## src/rtl/sva_result_collector.sv

```systemverilog
// Result collector for SVA checker pulses: counts success, failure and lazy-success pulses,
// captures the first failing round, and queues one fail record per failing round.
module sva_result_collector #(
  parameter int unsigned CNT_W      = 16,
  parameter int unsigned FIFO_DEPTH = 4
) (
  input  logic             sys_clk,
  input  logic             sys_rst_n,
  input  logic             clr,
  input  logic             round_start,
  input  logic             succ,
  input  logic             fail,
  input  logic             lazy_succ,
  output logic             rec_valid,
  input  logic             rec_ready,
  output logic [CNT_W-1:0] rec_round,
  output logic [CNT_W-1:0] succ_cnt,
  output logic [CNT_W-1:0] fail_cnt,
  output logic [CNT_W-1:0] lazy_cnt,
  output logic [CNT_W-1:0] round_cnt,
  output logic             first_fail_vld,
  output logic [CNT_W-1:0] first_fail_round,
  output logic             overflow,
  output logic [1:0]       verdict
);

  localparam int unsigned PtrW = (FIFO_DEPTH > 1) ? $clog2(FIFO_DEPTH) : 1;
  localparam logic [CNT_W-1:0] CntOne  = {{(CNT_W-1){1'b0}}, 1'b1};
  localparam logic [PtrW-1:0]  PtrOne  = {{(PtrW-1){1'b0}}, 1'b1};
  localparam logic [PtrW:0]    OccOne  = {{PtrW{1'b0}}, 1'b1};
  localparam logic [PtrW:0]    OccFull = (PtrW+1)'(FIFO_DEPTH);

  typedef enum logic [0:0] {StIdle, StRun} state_e;

  state_e           state_q;
  logic             sync_rst;
  logic             active;
  logic [CNT_W-1:0] cur_idx;

  logic [CNT_W-1:0] succ_cnt_q, fail_cnt_q, lazy_cnt_q, round_cnt_q;
  logic             round_fail_q;
  logic             ff_vld_q;
  logic [CNT_W-1:0] ff_round_q;
  logic             overflow_q;

  logic [CNT_W-1:0] mem_q [FIFO_DEPTH];
  logic [PtrW-1:0]  wptr_q, rptr_q;
  logic [PtrW:0]    occ_q;
  logic             push, pop, full, do_push;

  // clr has exactly the reset effect, so both fold into one synchronous clear.
  assign sync_rst = !sys_rst_n || clr;

  // The IDLE->RUN cycle already belongs to round 0, so its pulses are counted.
  assign active = (state_q == StRun) || round_start;

  always_comb begin
    cur_idx = round_cnt_q;
    if (state_q == StIdle) begin
      cur_idx = '0;
    end else if (round_start) begin
      cur_idx = round_cnt_q + CntOne;
    end
  end

  always_ff @(posedge sys_clk) begin
    if (sync_rst) begin
      state_q <= StIdle;
    end else begin
      unique case (state_q)
        StIdle:  if (round_start) state_q <= StRun;
        StRun:   state_q <= StRun;
        default: state_q <= StIdle;
      endcase
    end
  end

  always_ff @(posedge sys_clk) begin
    if (sync_rst) begin
      succ_cnt_q  <= '0;
      fail_cnt_q  <= '0;
      lazy_cnt_q  <= '0;
      round_cnt_q <= '0;
    end else begin
      if (active && succ && (succ_cnt_q != '1)) succ_cnt_q <= succ_cnt_q + CntOne;
      if (active && fail && (fail_cnt_q != '1)) fail_cnt_q <= fail_cnt_q + CntOne;
      if (active && lazy_succ && (lazy_cnt_q != '1)) lazy_cnt_q <= lazy_cnt_q + CntOne;
      if ((state_q == StRun) && round_start) round_cnt_q <= round_cnt_q + CntOne;
    end
  end

  // A fail coincident with round_start belongs to the new round, so set beats clear.
  always_ff @(posedge sys_clk) begin
    if (sync_rst) begin
      round_fail_q <= 1'b0;
    end else if (active) begin
      if (fail) begin
        round_fail_q <= 1'b1;
      end else if (round_start) begin
        round_fail_q <= 1'b0;
      end
    end
  end

  always_ff @(posedge sys_clk) begin
    if (sync_rst) begin
      ff_vld_q   <= 1'b0;
      ff_round_q <= '0;
    end else if (active && fail && !ff_vld_q) begin
      ff_vld_q   <= 1'b1;
      ff_round_q <= cur_idx;
    end
  end

  assign push    = active && fail && (!round_fail_q || round_start);
  assign full    = (occ_q == OccFull);
  assign pop     = rec_valid && rec_ready;
  // On a full FIFO a simultaneous pop frees the slot being written.
  assign do_push = push && (!full || pop);

  always_ff @(posedge sys_clk) begin
    if (sync_rst) begin
      for (int unsigned i = 0; i < FIFO_DEPTH; i++) begin
        mem_q[i] <= '0;
      end
      wptr_q     <= '0;
      rptr_q     <= '0;
      occ_q      <= '0;
      overflow_q <= 1'b0;
    end else begin
      if (do_push) begin
        mem_q[wptr_q] <= cur_idx;
        wptr_q        <= wptr_q + PtrOne;
      end
      if (pop) begin
        rptr_q <= rptr_q + PtrOne;
      end
      if (do_push && !pop) begin
        occ_q <= occ_q + OccOne;
      end else if (pop && !do_push) begin
        occ_q <= occ_q - OccOne;
      end
      if (push && !do_push) begin
        overflow_q <= 1'b1;
      end
    end
  end

  always_comb begin
    verdict = 2'b00;
    if (fail_cnt_q != '0) begin
      verdict = 2'b10;
    end else if (succ_cnt_q != '0) begin
      verdict = 2'b01;
    end else if (lazy_cnt_q != '0) begin
      verdict = 2'b11;
    end
  end

  assign rec_valid        = (occ_q != '0);
  assign rec_round        = mem_q[rptr_q];
  assign succ_cnt         = succ_cnt_q;
  assign fail_cnt         = fail_cnt_q;
  assign lazy_cnt         = lazy_cnt_q;
  assign round_cnt        = round_cnt_q;
  assign first_fail_vld   = ff_vld_q;
  assign first_fail_round = ff_round_q;
  assign overflow         = overflow_q;

endmodule

```

## config.mk

```make
export PLATFORM = asap7
export DESIGN_NAME = sva_result_collector
export DESIGN_NICKNAME = d
export VERILOG_FILES = /design/src/rtl/sva_result_collector.sv
export SDC_FILE = /design/constraint.sdc
export NUM_CORES = 1
export LEC_CHECK = 0
export BUFFER_PORTS_ARGS = -buffer_cell BUFx2_ASAP7_75t_R
export CORE_MARGIN = 1.5
export CORE_UTILIZATION = 51
export CORNER = TC
export DETAILED_ROUTE_END_ITERATION = 10
export PLACE_DENSITY = 0.73
export SLEW_MARGIN = 20
export SYNTH_ARGS = -nofsm -noshare
export SYNTH_HDL_FRONTEND = slang
export SYNTH_SLANG_ARGS = --single-unit
```

## constraint.sdc

```tcl
# times in ps, capacitances in fF
create_clock -name sys_clk -period 850 [get_ports sys_clk]
set_clock_uncertainty 15 [all_clocks]
set_input_delay 42.5 -clock sys_clk [delete_from_list [all_inputs] [get_ports sys_clk]]
set_output_delay 42.5 -clock sys_clk [all_outputs]
set_load 0.5 [all_outputs]
```

==> flow_summary.yaml <==
yosys:
  postSynthAreaPerCell_um2: 0.122
  syn_area_um2: 116
  ys_warn_count: 1
  yosysMostFrequentCell: "INVx1"
  netlist.area_leader.share: 0.396
  netlist_top_cells_area: "DFFHQNx1 (40%), AO21x1 (8.3%), OA211x2 (8.0%)"
  synth.yosys.seq_area_share: 0.396
  ys_types: 32
  netlist_instances: 945
  synth_fp_nets: 953
  synthFlopType: "DFFHQNx1"
  synth.largest_area_cell: "DFFHQNx1"
  ys_ff_latch: 157
  async_flop_share: 0
  synth_commonest_cells: "INVx1 (161), DFFHQNx1 (157), AO21x1 (110)"
sta:
  fin_crit_sh: 0.574
  period_needed_ps: 488
  tightest_slew_ps: 222
  drv_slew: 0
  max_freq_mhz: 2050
  tns_ps: 0
  hold_viol_final: 0
  finalSetupViolations: 0
  rsz0062_at_grt: "false"
  relSlewSlack: 0.305
route:
  m2Wirelength_um: 917
  wl_per_cell_um: 2.08
  dr.pass1.iters: 5
  m3WireLength_um: 1170
  drc: 0
  drt_iter0_drc: 228
  m4_length_um: 229
  via_per_inst: 7.35
  vias: 8421
  ant_nets: 0
  drt_wl_total_um: 2380
critical_path:
  cp.required_ps: 906
  worst_r2r_path_depth: 5
  path_cells: "INVx1 -> AO21x1 -> AND4x1 -> AND3x1 -> AO21x1"
  endpoint_kind: "flop"
  cpMostUsedCell: "AO21x1"
  slowest_stage: "INVx1"
  cp_max_fo: 25
  r2r_end: "mem_q[1][8]"
  r2r_slack_ps: 362
  max_stage_delay_ps: 104
  cp-start-kind: "flop"
  critical_path_class: "reg2reg"
  rr_startpoint: "state_q"
  worstPathArrival_ps: 543
floorplan:
  die_w_um: 18.1
  core.rowCount: 55
  die-area_um2: 326
  start_util: 0.519
  core_um2: 223
  die_h_um: 18.1
  io_pins: 109
final_layout:
  multi_input_area_um2: 58.5
  area_delta_synth_final_pct: 12.0
  drive_gt1_frac: 0.311
  regArea_um2: 45.8
  fin_nets: 1030
  fillers: 1220
  diodes: 0
status:
  status: "finished, final reports clean"
cts:
  htree_levels: 4
  cts-buffers-inserted: 17
  clock_sinks: 157
  cts_buffer_depth: 2
  clk_pin_slew_ps: 16
  cts_tree: "done"
  clk_latency_ps: 85
  root_buffer: "BUFx4"
flow_run:
  maxCapViolCount: 0
power_and_ir_drop:
  p_leak_nw: 131
  ir_worst_vdd_mv: 1.40
  p_total_uw: 463
  p_per_area_mw_per_mm2: 3570
grt:
  grt_use_total: 0.0888
  grt_pass1_vias: 7670
  grt_max_degree: 68
  grt_first_pass_wirelength_um: 3800
  grt_overflow_total: 0
place:
  gp_congestion: 0.560
  hpwl_um: 1700
  numPortBuffers: 108
hold_path:
  hold_path_depth: 5
  hp-class: "in2reg"
  worstHoldStart: "lazy_succ"
  worst_hold_path.endpoint: "lazy_cnt[5]"
==> cell type report <==
cell class	count	share of cell area
Multi-Input combinational cell	569	0.451
Clock buffer	23	0.0384
Clock inverter	9	0.0124
Sequential cell	157	0.353
Inverter	161	0.0543
Tap cell	110	0.0248
Timing Repair Buffer	116	0.0655
==> layer usage <==
metal	up-vias	global-route usage
M1	3402	-
M2	4527	0.199
M3	398	0.178
M4	92	0.0340
M5	2	0.0218
M6	0	0
M7	-	0
==> critical path: cells and delay by family (launching register included) <==
kind,cells,cell delay [ps]
buf+inv,1,104
compound gates,2,88
flops,1,86
simple gates,2,171
==> power by group <==
group          switching [mW]  internal [mW]
combinational          0.0121        0.00563
clock                  0.0940          0.129
sequential            0.00142          0.220
==> per-stage QoR <==
| step | instances | hold slack (ps) | instance area [µm²] | setup slack [ps] | util |
|---|---|---|---|---|---|
| finish | 1145 | 7.11 | 130 | 362 | 0.581 |
| CTS | 1145 | 3.88 | 130 | 369 | 0.581 |
| floorplan | 945 | 42.1 | 116 | 536 | - |
| global route | 1145 | 4.53 | 130 | 346 | 0.581 |
| detailed placement | 1107 | 46.2 | 123 | 370 | 0.550 |
| global placement | 1107 | 47.5 | 123 | 378 | 0.550 |
==> state kept, by name (all words and copies together) (netlist names), named ones only <==
| name | flops |
|---|---|
| fail_cnt | 16 |
| first_fail_round | 16 |
| rptr_q | 2 |
| occ_q | 3 |
| wptr_q | 2 |
| succ_cnt | 16 |
| state_q | 1 |
| mem_q | 64 |
| round_fail_q | 1 |
| first_fail_vld | 1 |
| lazy_cnt | 16 |
| round_cnt | 16 |
| overflow | 1 |
==> layout by cell type, fill, tap and decap left out, types with 24 or more instances in the layout <==
cell type and count:
XNOR2x2 25, OR3x1 35, OA211x2 79, AND2x2 35, NOR2x1 31, OR4x1 24
AO21x1 110, BUFx2 114, AND3x1 53, NAND2x1 38, DFFHQNx1 156, INVx1 161
==> how the worst max path moves through the flow <==
stage                       from            to  slack, ps
floorplan           round_cnt[2]  round_cnt[9]        536
global placement         state_q  mem_q[1][14]        378
detailed placement       state_q  mem_q[1][14]        370
CTS                      state_q   mem_q[1][7]        369
global route             state_q   mem_q[1][4]        346
finish                   state_q   mem_q[1][8]        362
==> logic make-up after synthesis <==
group	Yosys count	share of synthesized area
compound gates	264	0.240
xor+xnor	28	0.0391
buf+inv	219	0.0986
flops	157	0.396
simple gates	277	0.226
==> timing repair <==
action                    in CTS  in global routing
hold endpoints to repair       8                  0
resized for setup              0                  0
setup buffers                  0                  0
hold buffers                   6                  0
(Power assumes the default switching activity.)
